<file path="config.mk">
export PLATFORM = ihp-sg13g2
export DESIGN_NAME = alu_issue_stage
export DESIGN_NICKNAME = d
export VERILOG_FILES = /design/src/rtl/alu_issue_stage.sv
export SDC_FILE = /design/constraint.sdc
export NUM_CORES = 1
export LEC_CHECK = 0
export ABC_AREA = 1
export BUFFER_PORTS_ARGS = -buffer_cell sg13g2_buf_2
export CAP_MARGIN = 20
export CORE_MARGIN = 20
export CORE_UTILIZATION = 42
export DETAILED_ROUTE_END_ITERATION = 10
export PLACE_DENSITY = 0.75
export SLEW_MARGIN = 20
export SYNTH_ARGS = -nofsm -noshare
export SYNTH_HDL_FRONTEND = slang
export SYNTH_SLANG_ARGS = --single-unit
</file>
<file path="constraint.sdc">
create_clock -name clk -period 6.05 [get_ports clk]
set_clock_uncertainty 0.05 [all_clocks]
set_input_delay 0.605 -clock clk [delete_from_list [all_inputs] [get_ports clk]]
set_output_delay 0.605 -clock clk [all_outputs]
set_load 0.02 [all_outputs]
</file>
<file path="src/rtl/alu_issue_stage.sv">
// Decode/issue stage: decodes an RV32 instruction into ALU operands and
// operation code, and hands it to execute through a valid/ready interface
// backed by an output register plus one skid register.
module alu_issue_stage #(
  parameter int unsigned XLEN = 32
) (
  input  logic            clk,
  input  logic            rst,
  input  logic            flush,
  input  logic            in_valid,
  output logic            in_ready,
  input  logic [31:0]     in_instr,
  input  logic [XLEN-1:0] in_pc,
  input  logic [XLEN-1:0] in_rs1_data,
  input  logic [XLEN-1:0] in_rs2_data,
  output logic            out_valid,
  input  logic            out_ready,
  output logic [XLEN-1:0] out_op1,
  output logic [XLEN-1:0] out_op2,
  output logic [3:0]      out_alu_op,
  output logic            out_illegal,
  output logic [XLEN-1:0] out_pc
);

  typedef enum logic [3:0] {
    ALU_AND  = 4'b0000,
    ALU_OR   = 4'b0001,
    ALU_ADD  = 4'b0010,
    ALU_SUB  = 4'b0110,
    ALU_SLTU = 4'b0111,
    ALU_SLL  = 4'b1100,
    ALU_SRL  = 4'b1101,
    ALU_SRA  = 4'b1110
  } alu_op_e;

  typedef struct packed {
    logic [XLEN-1:0] op1;
    logic [XLEN-1:0] op2;
    logic [XLEN-1:0] pc;
    alu_op_e         op;
    logic            illegal;
  } entry_t;

  localparam logic [6:0] OPC_OP     = 7'b0110011;
  localparam logic [6:0] OPC_OP_IMM = 7'b0010011;
  localparam logic [6:0] OPC_LOAD   = 7'b0000011;
  localparam logic [6:0] OPC_STORE  = 7'b0100011;
  localparam logic [6:0] OPC_BRANCH = 7'b1100011;
  localparam logic [6:0] OPC_LUI    = 7'b0110111;
  localparam logic [6:0] OPC_AUIPC  = 7'b0010111;
  localparam logic [6:0] OPC_JAL    = 7'b1101111;
  localparam logic [6:0] OPC_JALR   = 7'b1100111;

  logic [6:0]      opcode;
  logic [2:0]      funct3;
  logic            alt;
  logic [XLEN-1:0] imm_i, imm_s, imm_u, shamt;
  entry_t          dec;

  entry_t out_q, out_d, skid_q, skid_d;
  logic   out_valid_q, out_valid_d, skid_valid_q, skid_valid_d;

  assign opcode = in_instr[6:0];
  assign funct3 = in_instr[14:12];
  assign alt    = in_instr[30];
  assign imm_i  = {{20{in_instr[31]}}, in_instr[31:20]};
  assign imm_s  = {{20{in_instr[31]}}, in_instr[31:25], in_instr[11:7]};
  assign imm_u  = {in_instr[31:12], 12'b0};
  assign shamt  = {27'b0, in_instr[24:20]};

  // Decode the incoming instruction into operands and ALU operation.
  always_comb begin
    dec         = '0;
    dec.pc      = in_pc;
    dec.op      = ALU_ADD;
    dec.illegal = 1'b0;
    unique case (opcode)
      OPC_OP, OPC_OP_IMM: begin
        dec.op1 = in_rs1_data;
        dec.op2 = (opcode == OPC_OP) ? in_rs2_data : imm_i;
        unique case (funct3)
          3'b000: dec.op = (opcode == OPC_OP && alt) ? ALU_SUB : ALU_ADD;
          3'b111: dec.op = ALU_AND;
          3'b110: dec.op = ALU_OR;
          3'b011: dec.op = ALU_SLTU;
          3'b001: dec.op = ALU_SLL;
          3'b101: dec.op = alt ? ALU_SRA : ALU_SRL;
          default: dec.illegal = 1'b1;
        endcase
        if (opcode == OPC_OP_IMM && (funct3 == 3'b001 || funct3 == 3'b101))
          dec.op2 = shamt;
      end
      OPC_LOAD: begin
        dec.op1 = in_rs1_data;
        dec.op2 = imm_i;
      end
      OPC_STORE: begin
        dec.op1 = in_rs1_data;
        dec.op2 = imm_s;
      end
      OPC_BRANCH: begin
        dec.op  = ALU_SUB;
        dec.op1 = in_rs1_data;
        dec.op2 = in_rs2_data;
        if (funct3[2:1] != 2'b00) dec.illegal = 1'b1;
      end
      OPC_LUI: begin
        dec.op2 = imm_u;
      end
      OPC_AUIPC: begin
        dec.op1 = in_pc;
        dec.op2 = imm_u;
      end
      OPC_JAL, OPC_JALR: begin
        dec.op1 = in_pc;
        dec.op2 = XLEN'(4);
      end
      default: dec.illegal = 1'b1;
    endcase
    if (dec.illegal) begin
      dec.op  = ALU_AND;
      dec.op1 = '0;
      dec.op2 = '0;
    end
  end

  // Output/skid buffer next state: skid refills the output before new input,
  // and new input only lands in the skid while the output is stalled.
  always_comb begin
    out_d        = out_q;
    out_valid_d  = out_valid_q;
    skid_d       = skid_q;
    skid_valid_d = skid_valid_q;
    if (flush) begin
      out_valid_d  = 1'b0;
      skid_valid_d = 1'b0;
    end else if (!out_valid_q || out_ready) begin
      if (skid_valid_q) begin
        out_d        = skid_q;
        out_valid_d  = 1'b1;
        skid_valid_d = 1'b0;
      end else if (in_valid) begin
        out_d       = dec;
        out_valid_d = 1'b1;
      end else begin
        out_valid_d = 1'b0;
      end
    end else if (in_valid && !skid_valid_q) begin
      skid_d       = dec;
      skid_valid_d = 1'b1;
    end
  end

  // State registers with asynchronous reset.
  always_ff @(posedge clk or posedge rst) begin
    if (rst) begin
      out_q        <= '0;
      out_valid_q  <= 1'b0;
      skid_q       <= '0;
      skid_valid_q <= 1'b0;
    end else begin
      out_q        <= out_d;
      out_valid_q  <= out_valid_d;
      skid_q       <= skid_d;
      skid_valid_q <= skid_valid_d;
    end
  end

  assign in_ready    = !skid_valid_q;
  assign out_valid   = out_valid_q;
  assign out_op1     = out_q.op1;
  assign out_op2     = out_q.op2;
  assign out_alu_op  = out_q.op;
  assign out_illegal = out_q.illegal;
  assign out_pc      = out_q.pc;

endmodule

</file>
==> impl_metrics.ini, run 1 <==
[final_layout]
fillers = 2524
drive_gt1_frac = 0.1764
syn2layout_area_growth_pct = 20.78
fin_util = 0.5155
nets = 1725
n_antenna_cell = 0

[sta]
hold_slack_ns = 0.2388
worst_pin_slew_ns = 0.3106
drv_slew = 0
finalSetupTns_ns = 0
setup_viol_count_final = 0
finalCritPeriodShare = 0.3992
fmax_mhz = 414.0
slew_headroom = 0.8761
drv_fanout = 0
rsz0062_at_grt = no
min_period_ns = 2.415
hold_viol = 0

[die]
fp.coreArea_um2 = 43710
dieArea_um2 = 62880
rows = 55
tap_cells = 0
io_pins = 236
die_height_um = 250.8
start_util = 0.4268
fp.dieW_um = 250.8

[synthesis]
synth_top_area_frac = 0.5357
synth-seq-cells = 204
yosysWarnings = 1
synth_area_per_cell_um2 = 14.75
synth.distinct_cells = 21
synth_top_flop_cell = dfrbpq_1
syn_nets = 1398
synth_area_um2 = 18660
synth_top_area_cell = dfrbpq_1
ys_seq_area_frac = 0.5357
synthCells = 1265
synth_top_cells_by_count = 528 x nand2_1, 204 x dfrbpq_1, 141 x o21ai_1
ys_top_cells_by_area = dfrbpq_1 54%, nand2_1 21%, o21ai_1 6.9%
synth.most_common_cell = nand2_1

[detailed_routing]
drtAntennaViolNets = 0
first_iter_violations = 482
drt_drc_violations_left = 0
avgViaCountPerCell = 5.823
routed_wl_um = 44890
wire_per_inst_um = 28.18
drtPass1Iterations = 5
vias = 9276

[critical_path]
required_ns = 6.16
crit_path_cell_trace = buf_2 -> nand2b_1 -> nor2_1 -> nand2_1 -> nor2_1 -> inv_1 -> buf_1 -> buf_1 -> buf_1 -> buf_1 -> buf_1 -> buf_1 -> buf_1 -> buf_1 -> o21ai_1
criticalPathCategory = input pin to register
crit_fanout = 8
crit_family = buffers and inverters
crit_top_cell = buf_1
start_kind = input pin
path_buf_inv = 10
arrival_ns = 2.53
end_kind = register
crit_slowest_cell = nor2_1
critical-path-max-stage-delay_ns = 0.26

[clock_network]
clock_latency_ns = 0.30
post-cts-setup-buffer-count = 0
cts-hold-fix-buffers = 0
cts_max_level = 2
cts_max_path_buffers = 3
cts_resized = 0
cts_buffers = 31
clkTransAtPathRegs_ns = 0.03
cts.root.buffer_cell = buf_8
cts_tree = built
cts.sink_count = 204

[global_route]
antenna_found_initial = 0
grt_pass1_vias = 9526
grt_usage = 0.09249
grt_pass1_wl_um = 67050
grt_overflow = 0
grt_max_degree = 9

[worst_hold_path]
hp-class = register to register

[placed_design]
portBuffers = 235
dpl.hpwl_um = 36590
gp_congestion = 0.5864

[pwr]
p_total_uw = 3518
p_leak_uw = 1.455
power.density_nw_per_um2 = 156.1
irDropWorstVdd_mv = 2.637

[flow_run]
drv_cap = 0

[status]
status = finished, final reports clean
-- logic make-up after synthesis --
logic type / share of synthesized area
AO/OA/AOI/OAI: 0.1057
buffers and inverters: 0.05359
flip-flops: 0.5357
multiplexers: 0.03307
AND/OR/NAND/NOR: 0.2719
-- worst reg2reg max path: cells and delay by family (launching register included) --
kind	cells	stage delay [ns]
buffers and inverters	10	1.48
AOI/OAI and AO/OA	1	0.05
DFF	1	0.27
and+or+nand+nor	2	0.25
-- flip-flops by register name, indices dropped and copies added, names as in the netlist --
| name | count |
|---|---|
| out_op1 | 32 |
| out_alu_op | 4 |
| out_pc | 32 |
| out_illegal | 1 |
| skid_q | 101 |
| skid_valid_q | 1 |
| out_valid | 1 |
| out_op2 | 32 |
-- power breakdown --
part	internal, uW	switching (uW)
Clock	730	393
Sequential	2000	52.8
Combinational	139	200
Total	2870	645
-- layout make-up --
type	count	area, um^2	share of cell area
flip-flops and latches	204	9994	0.4435
multi-input cells	920	7662	0.3400
repair buffers	374	3141	0.1394
inverters	61	337.5	0.01498
clock buffers	33	1388	0.06160
clock inverters	1	10.89	0.0004831
-- routing by layer --
layer   global-route usage  routed length [um]
Metal5                   0                   0
Metal2              0.2328               23780
Metal4                   0                 990
Metal3              0.1461               20120
-- path summary, 6_finish.rpt --
| path | startpoint | endpoint | slack, ns | cells past startpoint |
|---|---|---|---|---|
| min in group asynchronous | rst | skid_q[64] | 0.57 | 2 |
| worst min-delay path | skid_q[86] | skid_q[86] | 0.24 | 2 |
| max in group asynchronous | rst | skid_q[86] | 3.86 | 8 |
| worst max-delay path | out_ready | skid_q[82] | 3.63 | 15 |
| worst min register to register | skid_q[86] | skid_q[86] | 0.24 | 2 |
| worst max register to register | skid_valid_q | skid_q[82] | 3.80 | 13 |
-- layout by cell type (no fill, tap or decap) --
cell type and count:
a21oi_1 74, a22oi_1 2, buf_1 139, buf_16 28, buf_2 235, buf_8 5
dfrbpq_1 204, inv_1 58, inv_2 3, inv_4 1, mux2_1 34, nand2_1 528
nand2_2 3, nand2b_1 39, nand3_1 34, nand4_1 7, nor2_1 46, nor2_2 4
nor2b_1 3, nor3_1 3, nor3_2 1, nor4_2 1, o21ai_1 141
-- through the flow --
step / area, um^2 / setup WS, ns / std cells
2_1_floorplan: 18660 / 1.730 / 1265
3_3_place_gp: 21130 / 3.412 / 1559
3_5_place_dp: 21130 / 3.363 / 1559
4_1_cts: 22530 / 3.681 / 1593
5_1_grt: 22530 / 3.468 / 1593
6_report: 22530 / 3.635 / 1593
Power figures use the tool's default switching activity.
==> run 2, diff against run 1 <==
- PLACE_DENSITY: 0.75 -> 0.77
- clock period: 6.05 -> 2.05 ns (I/O delays scaled with it)
==> run 2 against run 1 <==
Compared with the run above: core utilization rose by 0.41 points; sequential power rose to 2.9 times the previous value; via count up 1.6%; sequential share of layout area decreased by 0.35 points; non-clock buffer count increased by 19; first-iteration DRC count is 4.8% lower; worst setup slack lost 3.2 ns; global-route usage increased by 0.069 points; clock-buffer cell count stayed put; flip-flop and latch count unchanged; power grew to 3.0 times the previous value; highest routed layer unchanged.
==> impl_metrics.ini, run 2 (synthesized netlist as in run 1, its figures left out) <==
[status]
status = finished, final reports clean

[die]
start_util = 0.4268
tap_cells = 0
fp.coreArea_um2 = 43710
io_pins = 236
rows = 55
fp.dieW_um = 250.8
die_height_um = 250.8
dieArea_um2 = 62880

[sta]
rsz0062_at_grt = no
setup_viol_count_final = 0
finalSetupTns_ns = 0
slew_headroom = 0.8621
drv_slew = 0
worst_pin_slew_ns = 0.3458
hold_viol = 0
finalCritPeriodShare = 0.7871
fmax_mhz = 619.7
min_period_ns = 1.614
drv_fanout = 0

[final_layout]
largest_reg_flops = 101
final_common_cell = nand2_1
fin_area_um2 = 22710
syn2layout_area_growth_pct = 21.74
drive_gt1_frac = 0.1818
nets = 1744
top_register = skid_q
fillers = 2496
layout_common_cells = 528 x nand2_1, 245 x buf_2, 204 x dfrbpq_1, 147 x buf_1, 141 x o21ai_1
n_antenna_cell = 0

[clock_network]
cts_max_level = 2
cts_max_path_buffers = 3
cts_resized = 0
post-cts-setup-buffer-count = 0
clock_latency_ns = 0.30
cts.sink_count = 204
cts_tree = built
cts-hold-fix-buffers = 0
cts_buffers = 31
cts.root.buffer_cell = buf_8
clkTransAtPathRegs_ns = 0.03

[global_route]
grt_pass1_vias = 9764
grt_usage = 0.09319
antenna_found_initial = 0
grt_max_degree = 9
grt_overflow = 0
grt_pass1_wl_um = 67510

[critical_path]
arrival_ns = 1.75
start_kind = register
required_ns = 2.18
crit_path_cell_trace = inv_1 -> a21oi_1 -> nand2_1 -> inv_1 -> buf_1 -> buf_1 -> o21ai_1 -> nand2b_1 -> nand2_1
criticalPathCategory = register to register
critical-path-max-stage-delay_ns = 0.22
crit_fanout = 8
crit_slowest_cell = nand2_1
crit_family = buffers and inverters
path_buf_inv = 4
end_kind = register

[detailed_routing]
routed_wl_um = 45080
avgViaCountPerCell = 5.846
wire_per_inst_um = 27.96
drtPass1Iterations = 4
vias = 9423
metal4_length_um = 1081
wl_metal3_um = 20980
first_iter_violations = 459
wl_metal2_um = 23010
drt_drc_violations_left = 0
drtAntennaViolNets = 0

[pwr]
pwr-share-clk = 0.319
p_switching_uw = 1900
p_leak_uw = 1.447
intPower_uw = 8481
irDropWorstVdd_mv = 24.07
combPwrFrac = 0.097
seq_power_share = 0.584
power.density_nw_per_um2 = 457.2
p_sw_frac = 0.1830

[placed_design]
place_area_um2 = 21310
portBuffers = 235
dpl.hpwl_um = 37010
gp_congestion = 0.5950

[worst_hold_path]
hp-class = input pin to register

[flow_run]
drv_cap = 0
==> run 2: layer usage <==
layer / GRT usage / share of wire
Metal5: 0 / 0
Metal3: 0.1537 / 0.47
Metal2: 0.2247 / 0.51
Metal4: 0.001674 / 0.024
==> run 2: metrics by stage <==
step	cells	total power, uW	utilization	worst slack [ns]	hold WS [ns]
2_1_floorplan	1265	6610	-	0.6918	0.2171
3_3_place_gp	1578	7090	0.4876	0.3337	0.2285
3_5_place_dp	1578	7116	0.4876	0.2556	0.2324
4_1_cts	1612	10420	0.5196	0.4168	0.04921
5_1_grt	1612	10680	0.5196	0.2360	0.05405
6_report	1612	10380	0.5196	0.4364	0.07390
==> run 2: power by group through the flow <==
stage | Combinational (uW) | Sequential [uW] | Clock [uW]
global route | 1100 | 6090 | 3480
floorplan | 401 | 6210 | 0
CTS | 1010 | 6070 | 3340
detailed placement | 1010 | 6110 | 0
finish | 1010 | 6060 | 3310
global placement | 990 | 6100 | 0
==> run 2: cell type report <==
type	count	area, um^2	share of cell area
Clock buffer	33	1388	0.06112
Inverter	61	342.9	0.01510
Sequential cell	204	9994	0.4400
Multi-Input combinational cell	920	7662	0.3374
Timing Repair Buffer	393	3313	0.1459
Clock inverter	1	10.89	0.0004793
==> run 2: worst min-delay path, stage by stage <==
cell	delay (ns)
buf_2	0.06
inv_1	0.05
o21ai_1	0.07
==> run 2: worst paths after layout <==
check / startpoint / end / slack [ns] / depth (start not counted)
setup reg to reg: skid_valid_q / out_op1[10] / 0.44 / 9
max in group asynchronous: rst / skid_q[89] / 1.15 / 5
hold reg to reg: skid_q[17] / skid_q[17] / 0.24 / 2
hold / removal: in_pc[21] / skid_q[26] / 0.07 / 3
setup / recovery: skid_valid_q / out_op1[10] / 0.44 / 9
min in group asynchronous: rst / skid_q[34] / 0.19 / 3
